--- src/rtl/pll_lock_pkg.sv ---
// Purpose: shared state encoding and timer sizing helper for the PLL lock sequencer.
// Latency: n/a (declarations only).
// Backpressure: n/a.
package pll_lock_pkg;

  typedef enum logic [1:0] {
    WAIT_LOCK = 2'd0,
    STABILISE = 2'd1,
    HOLD      = 2'd2,
    RUN       = 2'd3
  } state_e;

  // One timer serves both the stabilise and hold phases, so size it for the longer one.
  function automatic int tm_width(input int stable_cycles, input int rst_hold);
    int m;
    m = (stable_cycles > rst_hold) ? stable_cycles : rst_hold;
    return (m > 1) ? $clog2(m) : 1;
  endfunction

endpackage

--- src/rtl/sync_2ff.sv ---
// Purpose: single-bit two-flop synchroniser with synchronous clear.
// Latency: 2 clk cycles from input sample to output.
// Backpressure: none; free-running.
module sync_2ff (
  input  logic clk,
  input  logic clr_i,
  input  logic d_i,
  output logic q_o
);

  logic meta_q;
  logic sync_q;

  // Two-stage capture of an asynchronous input; clear forces both stages low.
  always_ff @(posedge clk) begin
    if (clr_i) begin
      meta_q <= 1'b0;
      sync_q <= 1'b0;
    end else begin
      meta_q <= d_i;
      sync_q <= meta_q;
    end
  end

  assign q_o = sync_q;

endmodule

--- src/rtl/pll_lock_sequencer.sv ---
// Purpose: qualify PLL lock, sequence video reset/enable, filter and count lock losses.
// Latency: reset release STABLE_CYCLES+2 after lock sampled, enable RST_HOLD later; loss reacts LOSS_FILTER+1 after drop.
// Backpressure: none; runs on the free-running board clock.
module pll_lock_sequencer
  import pll_lock_pkg::*;
#(
  parameter int STABLE_CYCLES = 1024,
  parameter int RST_HOLD      = 16,
  parameter int LOSS_FILTER   = 4,
  parameter int CNT_W         = 8
) (
  input  logic             clk,
  input  logic             rst,
  input  logic             pll_locked_i,
  input  logic             clear_i,
  output logic             rst_video_o,
  output logic             video_en_o,
  output logic [CNT_W-1:0] lock_loss_cnt_o,
  output logic             lock_lost_sticky_o,
  output logic [1:0]       state_o
);

  localparam int TM_W = tm_width(STABLE_CYCLES, RST_HOLD);
  localparam int LF_W = (LOSS_FILTER > 1) ? $clog2(LOSS_FILTER) : 1;
  localparam logic [TM_W-1:0] TM_STAB_END = TM_W'(STABLE_CYCLES - 1);
  localparam logic [TM_W-1:0] TM_HOLD_END = TM_W'(RST_HOLD - 1);
  localparam logic [LF_W-1:0] LF_END      = LF_W'(LOSS_FILTER - 1);

  logic             locked_s;
  state_e           state_q, state_d;
  logic [TM_W-1:0]  tm_q, tm_d;
  logic [LF_W-1:0]  lf_q, lf_d;
  logic             rst_video_q, rst_video_d;
  logic             video_en_q, video_en_d;
  logic [CNT_W-1:0] cnt_q, cnt_d;
  logic             sticky_q, sticky_d;
  logic             loss_evt;

  sync_2ff u_sync_lock (
    .clk   (clk),
    .clr_i (rst),
    .d_i   (pll_locked_i),
    .q_o   (locked_s)
  );

  // State, shared timer, loss filter and registered outputs.
  always_ff @(posedge clk) begin
    if (rst) begin
      state_q     <= WAIT_LOCK;
      tm_q        <= '0;
      lf_q        <= '0;
      rst_video_q <= 1'b1;
      video_en_q  <= 1'b0;
    end else begin
      state_q     <= state_d;
      tm_q        <= tm_d;
      lf_q        <= lf_d;
      rst_video_q <= rst_video_d;
      video_en_q  <= video_en_d;
    end
  end

  // Next-state: qualify lock, time the hold, and detect filtered losses (loss beats HOLD->RUN).
  always_comb begin
    state_d  = state_q;
    tm_d     = tm_q;
    lf_d     = '0;
    loss_evt = 1'b0;
    case (state_q)
      WAIT_LOCK: begin
        tm_d = '0;
        if (locked_s) state_d = STABILISE;
      end
      STABILISE: begin
        if (!locked_s) begin
          state_d = WAIT_LOCK;
          tm_d    = '0;
        end else if (tm_q == TM_STAB_END) begin
          state_d = HOLD;
          tm_d    = '0;
        end else begin
          tm_d = tm_q + TM_W'(1);
        end
      end
      HOLD, RUN: begin
        if (!locked_s) begin
          if (lf_q == LF_END) begin
            loss_evt = 1'b1;
            state_d  = WAIT_LOCK;
            tm_d     = '0;
          end else begin
            lf_d = lf_q + LF_W'(1);
          end
        end
        if (!loss_evt && state_q == HOLD) begin
          if (tm_q == TM_HOLD_END) begin
            state_d = RUN;
            tm_d    = '0;
          end else begin
            tm_d = tm_q + TM_W'(1);
          end
        end
      end
      default: begin
        state_d = WAIT_LOCK;
        tm_d    = '0;
      end
    endcase
  end

  // Outputs decoded from the next state so the registered copies track state_q exactly.
  always_comb begin
    rst_video_d = (state_d == WAIT_LOCK) || (state_d == STABILISE);
    video_en_d  = (state_d == RUN);
  end

  // Loss counter and sticky flag; a loss in the same cycle as clear leaves a count of one.
  always_comb begin
    cnt_d    = cnt_q;
    sticky_d = sticky_q;
    if (loss_evt) begin
      sticky_d = 1'b1;
      if (clear_i)           cnt_d = CNT_W'(1);
      else if (cnt_q != '1) cnt_d = cnt_q + CNT_W'(1);
    end else if (clear_i) begin
      cnt_d    = '0;
      sticky_d = 1'b0;
    end
  end

  // Debug counter registers.
  always_ff @(posedge clk) begin
    if (rst) begin
      cnt_q    <= '0;
      sticky_q <= 1'b0;
    end else begin
      cnt_q    <= cnt_d;
      sticky_q <= sticky_d;
    end
  end

  assign rst_video_o        = rst_video_q;
  assign video_en_o         = video_en_q;
  assign lock_loss_cnt_o    = cnt_q;
  assign lock_lost_sticky_o = sticky_q;
  assign state_o            = state_q;

endmodule

--- config.mk ---
export PLATFORM = ihp-sg13g2
export DESIGN_NAME = pll_lock_sequencer
export DESIGN_NICKNAME = d
export VERILOG_FILES = /design/src/rtl/pll_lock_pkg.sv /design/src/rtl/sync_2ff.sv /design/src/rtl/pll_lock_sequencer.sv
export SDC_FILE = /design/constraint.sdc
export NUM_CORES = 1
export LEC_CHECK = 0
export ABC_AREA = 1
export BUFFER_PORTS_ARGS = -buffer_cell sg13g2_buf_2
export CAP_MARGIN = 0
export CORE_AREA = 24 24 95 98
export CTS_CLUSTER_DIAMETER = 40
export DETAILED_ROUTE_END_ITERATION = 16
export DIE_AREA = 0 0 119 122
export GPL_TIMING_DRIVEN = 0
export MAX_ROUTING_LAYER = Metal4
export PLACE_DENSITY = 0.81
export SYNTH_ARGS = -nofsm -noshare
export SYNTH_HDL_FRONTEND = slang
export SYNTH_SLANG_ARGS = --single-unit
--- constraint.sdc ---
create_clock -name clk -period 1 [get_ports clk]
set_input_delay 0.15 -clock clk [delete_from_list [all_inputs] [get_ports clk]]
set_output_delay 0.15 -clock clk [all_outputs]
set_load 0.05 [all_outputs]
==> results of run 1 <==
==> flip-flops by register name, indices dropped and copies added, names as in the netlist, 2 cells and up <==
signal and count:
lock_loss_cnt_o 8, tm_q 10, state_o 2, lf_q 2
==> routing by layer <==
metal / GRT usage, % / up-vias / routed length, um
Metal4: 0 / 0 / 140
Metal2: 10.5 / 511 / 2150
Metal5: - / - / 0
Metal3: 6.02 / 28 / 1760
Metal1: - / 674 / -
==> where the power goes <==
part / internal (uW) / switching (uW) / total, uW
combinational: 9.10 / 30.0 / 39.1
sequential: 1460 / 2.22 / 1460
clock: 210 / 231 / 441
total: 1680 / 263 / 1940
==> worst max path at each step <==
stage | to | cells after the start | slack, ns
final | state_o[0]$_SDFF_PP0_ | 8 | -0.02
after global routing | state_o[0]$_SDFF_PP0_ | 8 | -0.08
after CTS | tm_q[8]$_SDFFE_PP0P_ | 8 | -0.04
after detailed placement | tm_q[8]$_SDFFE_PP0P_ | 8 | -0.14
after global placement | tm_q[7]$_SDFFE_PP0P_ | 7 | -0.15
after floorplan | lock_loss_cnt_o[6]$_SDFFE_PP0P_ | 6 | 0.007
==> through the flow <==
step           instances  hold slack [ns]  setup TNS, ns  total power (uW)
4_1_cts              231           0.0978        -0.0944              1950
2_1_floorplan        194            0.240              0              1500
3_5_place_dp         211            0.259          -1.27              1510
5_1_grt              240           0.0838         -0.429              2000
6_report             240            0.103        -0.0278              1940
3_3_place_gp         210            0.248          -1.20              1510
==> synthesized netlist by cell type <==
cell type / number / area, um2
o21ai_1: 8 / 72.6
nand3b_1: 1 / 12.7
nor2_2: 4 / 43.5
nor3_1: 9 / 81.6
and2_1: 1 / 9.07
xor2_1: 1 / 14.5
nand2_2: 3 / 32.7
nand3_1: 14 / 127
inv_4: 1 / 10.9
nor2b_1: 3 / 27.2
dfrbpq_1: 27 / 1320
nor2_1: 17 / 123
nand4_1: 1 / 10.9
a21oi_1: 15 / 136
nor3_2: 1 / 16.3
nand2b_1: 5 / 45.4
buf_1: 1 / 7.26
tiehi: 1 / 7.26
inv_1: 25 / 136
nand2_1: 28 / 203
xnor2_1: 2 / 29.0
==> critical path, delay by kind of cell, from the launching register on <==
family / cells / cell delay [ns]
buf+inv: 1 / 0.11
flops: 1 / 0.20
simple gates: 7 / 0.60
==> logic make-up (layout without fill, tap and decap cells) <==
group                     count (synthesis)  in the layout  synth area share, %
other                                     1             27                0.294
buffers and inverters                    27             73                 6.25
and+or+nand+nor                          87             87                 29.7
xor gates and xnor gates                  3              3                 1.76
AOI/OAI and AO/OA                        23             23                 8.45
DFF                                      27             27                 53.6
==> cell type report <==
class	count	area share, %
Sequential cell	27	42.6
Multi-Input combinational cell	113	33.5
Timing Repair Buffer	38	9.77
Tie cell	27	6.21
Inverter	26	4.71
Clock buffer	7	2.76
Buffer	1	0.230
Clock inverter	1	0.172
==> what timing repair did <==
item / CTS / global route
pin swaps: 9 / 10
hold buffers: 0 / 0
resized for setup: 10 / 12
setup endpoints to repair: 18 / 18
setup buffers: 12 / 10
==> results.md, run 1 <==
- HP Start: pll_locked_i
- Crit-path cells: nand2_2 -> nor2_2 -> nand3_1 -> nor3_2 -> buf_1 -> nand3_1 -> nand2_1 -> nand2_1
- Finished Core Util: 65.8%
- Final Skew: 0.00752 ns
- Period Utilization, post-route: 102%
- Final nets: 243
- Critical R2R Capture: state_o[0]$_SDFF_PP0_
- Chip width: 119 um
- Vias: 1213
- Count of final hold-check violations: 0
- Routed Antenna Nets: 0
- Hpwl dp: 2970 um
- Clk sinks: 27
- Ys Warns: 1
- WP data arrival: 1.10 ns
- IO Count: 17
- Min-Delay Path Depth: 2
- Worst Max-Slew Pin Slew: 0.179 ns
- Synth Instances: 168
- Max-fanout violation count: 0
- CTS buffer count: 5
- Avg Cell Area, Syn: 14.7 um2
- Distinct cells, synth: 21
- Peak VDD IR: 10.4 mV
- Worst setup EP type: register
- Commonest cells after routing, fill and taps aside: 27 x tiehi, 25 x inv_1, 23 x buf_1
- Pwr dens: 614 nW/um2
- H-tree levels: 2
- Routed vias/inst: 5.05
- Antenna violations before repair: 0
- Worst Setup Start Kind: register
- Worst Setup SP: tm_q[1]$_SDFFE_PP0P_
- Worst Path Required: 1.09 ns
- Worst Hold Path EP: u_sync_lock.meta_q$_SDFF_PP0_
- Grt ovf: 0
- Max cap viols: 0
- Status: finished with violations
- Gr usage total: 5.56%
- Initial Util: 51.4%
- Slowest stage delay, CP: 0.20 ns
- Fillers: 252
- Final setup vio count: 3
- Reg2Reg Depth: 8
- Pleak: 0.116 uW
- Hold WC Path Type: in -> reg
- # Taps: 0
- Final worst setup slack: -0.0161 ns
- FF-to-FF Start: tm_q[1]$_SDFFE_PP0P_
- RSZ-0062 raised after global routing: yes
- Global-route wire length before repair: 6340 um
- Port bufs: 16
- Max clock buf depth: 2
- Row count: 18
- WS Path Type: reg -> reg
- Crit-path max FO: 4
- Initial DRC Count: 71
- Synth Cell Area: 2470 um2
- Avg WL per Cell: 16.9 um
- GP Congestion: 0.598
- Vias in the first global route: 1169
- Max-slew violation count: 0
- Failing checks: setup timing
- Synth Register Bits: 27
- Sequential share of the synthesized area: 53.6%
- Detailed Route WL: 4050 um
- Design Area, Final: 3160 um2
- Clk Latency, worst-skew pair: 0.20 ns
- Seq. cell area: 1350 um2
- Largest net degree at the start of global routing: 9
- Die Height: 122 um
- First-pass DRT Iterations: 4
- Root cell of the clock tree: buf_4
- DRC: 0
- # diodes: 0
- Max Freq: 984 MHz
- CTS tree: done
- Area occupied by multi-input gates: 1060 um2
- Final min period: 1.02 ns
- Synth-to-layout area growth: 27.8%
- R2r setup slk: -0.02 ns
- Clock transition at path regs: 0.05 ns
- DIE AREA: 14500 um2
- Commonest non-fill, non-tap cell in the layout: tiehi
- CP max stage cell: dfrbpq_2
- Core area: 4800 um2
- Post-place setup slack: -0.135 ns
- Slew headroom: 92.8%
- Layout cell share with drive strength beyond 1: 25.4%
- Area after DPL: 2830 um2
(Power assumes the default switching activity.)
==> run 2, diff against run 1 <==
--- a/config.mk
+++ b/config.mk
@@ -8,13 +8,15 @@
 export ABC_AREA = 1
 export BUFFER_PORTS_ARGS = -buffer_cell sg13g2_buf_2
 export CAP_MARGIN = 0
-export CORE_AREA = 24 24 95 98
+export CORE_AREA = 24 24 144 99
 export CTS_CLUSTER_DIAMETER = 40
 export DETAILED_ROUTE_END_ITERATION = 16
-export DIE_AREA = 0 0 119 122
+export DIE_AREA = 0 0 168 123
 export GPL_TIMING_DRIVEN = 0
 export MAX_ROUTING_LAYER = Metal4
-export PLACE_DENSITY = 0.81
+export PLACE_DENSITY = 0.55
+export RECOVER_POWER = 50
 export SYNTH_ARGS = -nofsm -noshare
 export SYNTH_HDL_FRONTEND = slang
+export SYNTH_HIERARCHICAL = 1
 export SYNTH_SLANG_ARGS = --single-unit
==> results.md, run 2 <==
- Status: finished with violations
- Failing checks: setup timing
- Wl on Metal2: 2360 um
- Die Height: 123 um
- Chip width: 168 um
- Root cell of the clock tree: buf_4
- # Taps: 0
- Placed cells: 208
- Synth-to-layout area growth: 35.0%
- Final nets: 251
- Routed vias/inst: 4.94
- Clk Latency, worst-skew pair: 0.20 ns
- Pwr dens: 576 nW/um2
- Post-place setup slack: -0.0792 ns
- Total power: 1950 uW
- Antenna violations before repair: 0
- Period Utilization, post-route: 101%
- Post-route non-filler standard cell count: 248
- Synth Instances: 166
- Worst hold slack: 0.0843 ns
- H-tree levels: 2
- Largest net degree at the start of global routing: 9
- Peak VDD IR: 4.68 mV
- Max-fanout violation count: 0
- Worst Max-Slew Pin Slew: 0.266 ns
- Synth Register Bits: 27
- Synth Cell Area: 2510 um2
- Metal3 wire length: 2350 um
- WS Path Type: reg -> reg
- RSZ-0062 raised after global routing: yes
- Hpwl dp: 3440 um
- Port bufs: 16
- Commonest non-fill, non-tap cell in the layout: buf_1
- Detailed Route WL: 4750 um
- Grt ovf: 0
- DIE AREA: 20700 um2
- # diodes: 0
- Most used DFF post-synth: dfrbpq_1
- Row count: 19
- GP Congestion: 0.577
- Gr usage total: 4.25%
- WP data arrival: 1.09 ns
- Avg WL per Cell: 19.2 um
- Worst Path Required: 1.08 ns
- Worst Setup Start Kind: register
- Final setup vio count: 1
- Commonest cells after routing, fill and taps aside: 38 x buf_1, 27 x tiehi, 17 x dfrbpq_1
- Max cap viols: 0
- Clk sinks: 27
- Top post-synthesis cells by count: 28 x nand2_1, 27 x dfrbpq_1, 18 x inv_1
- First-pass DRT Iterations: 4
- Layout cell share with drive strength beyond 1: 32.7%
- Count of final hold-check violations: 0
- Final min period: 1.01 ns
- Largest register FFs: 10
- Largest reg by FF count: tm_q
- DRC: 0
- Finished Core Util: 39.3%
- Vias in the first global route: 1208
- Hold WC Path Type: in -> reg
- Vias: 1226
- Initial Util: 29.1%
- CTS tree: done
- Crit-path max FO: 3
- Slew headroom: 89.4%
- Synth top area share: 52.7%
- Distinct cells, synth: 25
- Routed wl Metal4: 40 um
- Synth area leader: dfrbpq_1
- CTS buffer count: 5
- Clock transition at path regs: 0.05 ns
- Max Freq: 990 MHz
- Ys Warns: 4
- Initial DRC Count: 32
- Sequential share of the synthesized area: 52.7%
- Max-slew violation count: 0
- Synth area leaders: dfrbpq_1 53%, nand2_1 8.1%, a21oi_1 5.4%
- Final worst setup slack: -0.0105 ns
- Routed Antenna Nets: 0
- IO Count: 17
- Count leader, synth: nand2_1
- Core area: 8620 um2
- Worst setup EP type: register
- Global-route wire length before repair: 7290 um
- Pleak: 0.336 uW
- Post-CTS Hold Buffers: 0
- Avg Cell Area, Syn: 15.1 um2
- Max clock buf depth: 2
- Final Skew: 0.00577 ns
run 2: changes by cell type after synthesis, moves of 3 or more:
cell	delta
nand2b_1	-4
o21ai_1	-3
inv_1	-7
nor2b_1	+3
inv_2	+3
run 2: cells by family after synthesis:
family | count (synthesis) | share of synthesized area [%]
and+or+nand+nor | 89 | 31.1
other | 2 | 0.578
buffers and inverters | 22 | 5.06
xor gates and xnor gates | 3 | 1.73
DFF | 27 | 52.7
AOI/OAI and AO/OA | 23 | 8.89
run 2: area by class of cell:
class	count	area (um2)
flip-flops and latches	27	1340
inverters	21	136
clock inverters	1	5.44
clock buffers	7	87.1
fillers	564	5230
repair buffers	49	430
tie cells	27	196
multi-input cells	115	1190
plain buffers	1	7.26
run 2: metal layers:
layer,up-vias,track usage (%),share of wire (%)
Metal5,-,-,0
Metal2,525,6.52,50
Metal3,10,5.80,49
Metal4,0,0,0.84
Metal1,691,-,-
run 2: report_power, final:
group | switching (uW) | total [uW] | internal [uW]
registers | 2.66 | 1460 | 1460
logic | 36.3 | 45.3 | 8.99
clock network | 238 | 449 | 211
total | 277 | 1950 | 1670
run 2: repair_timing:
action,CTS,global route
pin swaps,6,16
setup buffers,12,20
resized for setup,7,36
setup endpoints to repair,17,21
endpoints found under the hold margin,0,0
run 2: path summary, 6_finish.rpt:
path / from / to / slack [ns] / depth (start not counted)
setup / recovery: tm_q[2]$_SDFFE_PP0P_ / tm_q[9]$_SDFFE_PP0P_ / -0.01 / 9
hold / removal: pll_locked_i / u_sync_lock/meta_q$_SDFF_PP0_ / 0.08 / 3
hold reg to reg: lf_q[0]$_SDFF_PP0_ / lf_q[0]$_SDFF_PP0_ / 0.27 / 1
setup reg to reg: tm_q[2]$_SDFFE_PP0P_ / tm_q[9]$_SDFFE_PP0P_ / -0.01 / 9
run 2: critical path, cell delays in order, from the launching register on:
cell and delay (ns):
dfrbpq_2 0.19, nand3_1 0.09, buf_4 0.10, nor2_2 0.07, nand3_1 0.13, nor2b_2 0.10, nand2_1 0.07, nand2_1 0.04
nand2_1 0.05, nor2_1 0.06
run 2: stage by stage:
| stage | cell area [um2] | TNS (ns) |
|---|---|---|
| global route | 3390 | -1.27 |
| CTS | 3090 | -0.0409 |
| finish | 3390 | -0.0105 |
| floorplan | 2700 | 0 |
| detailed placement | 2860 | -0.616 |
| global placement | 2850 | -0.467 |
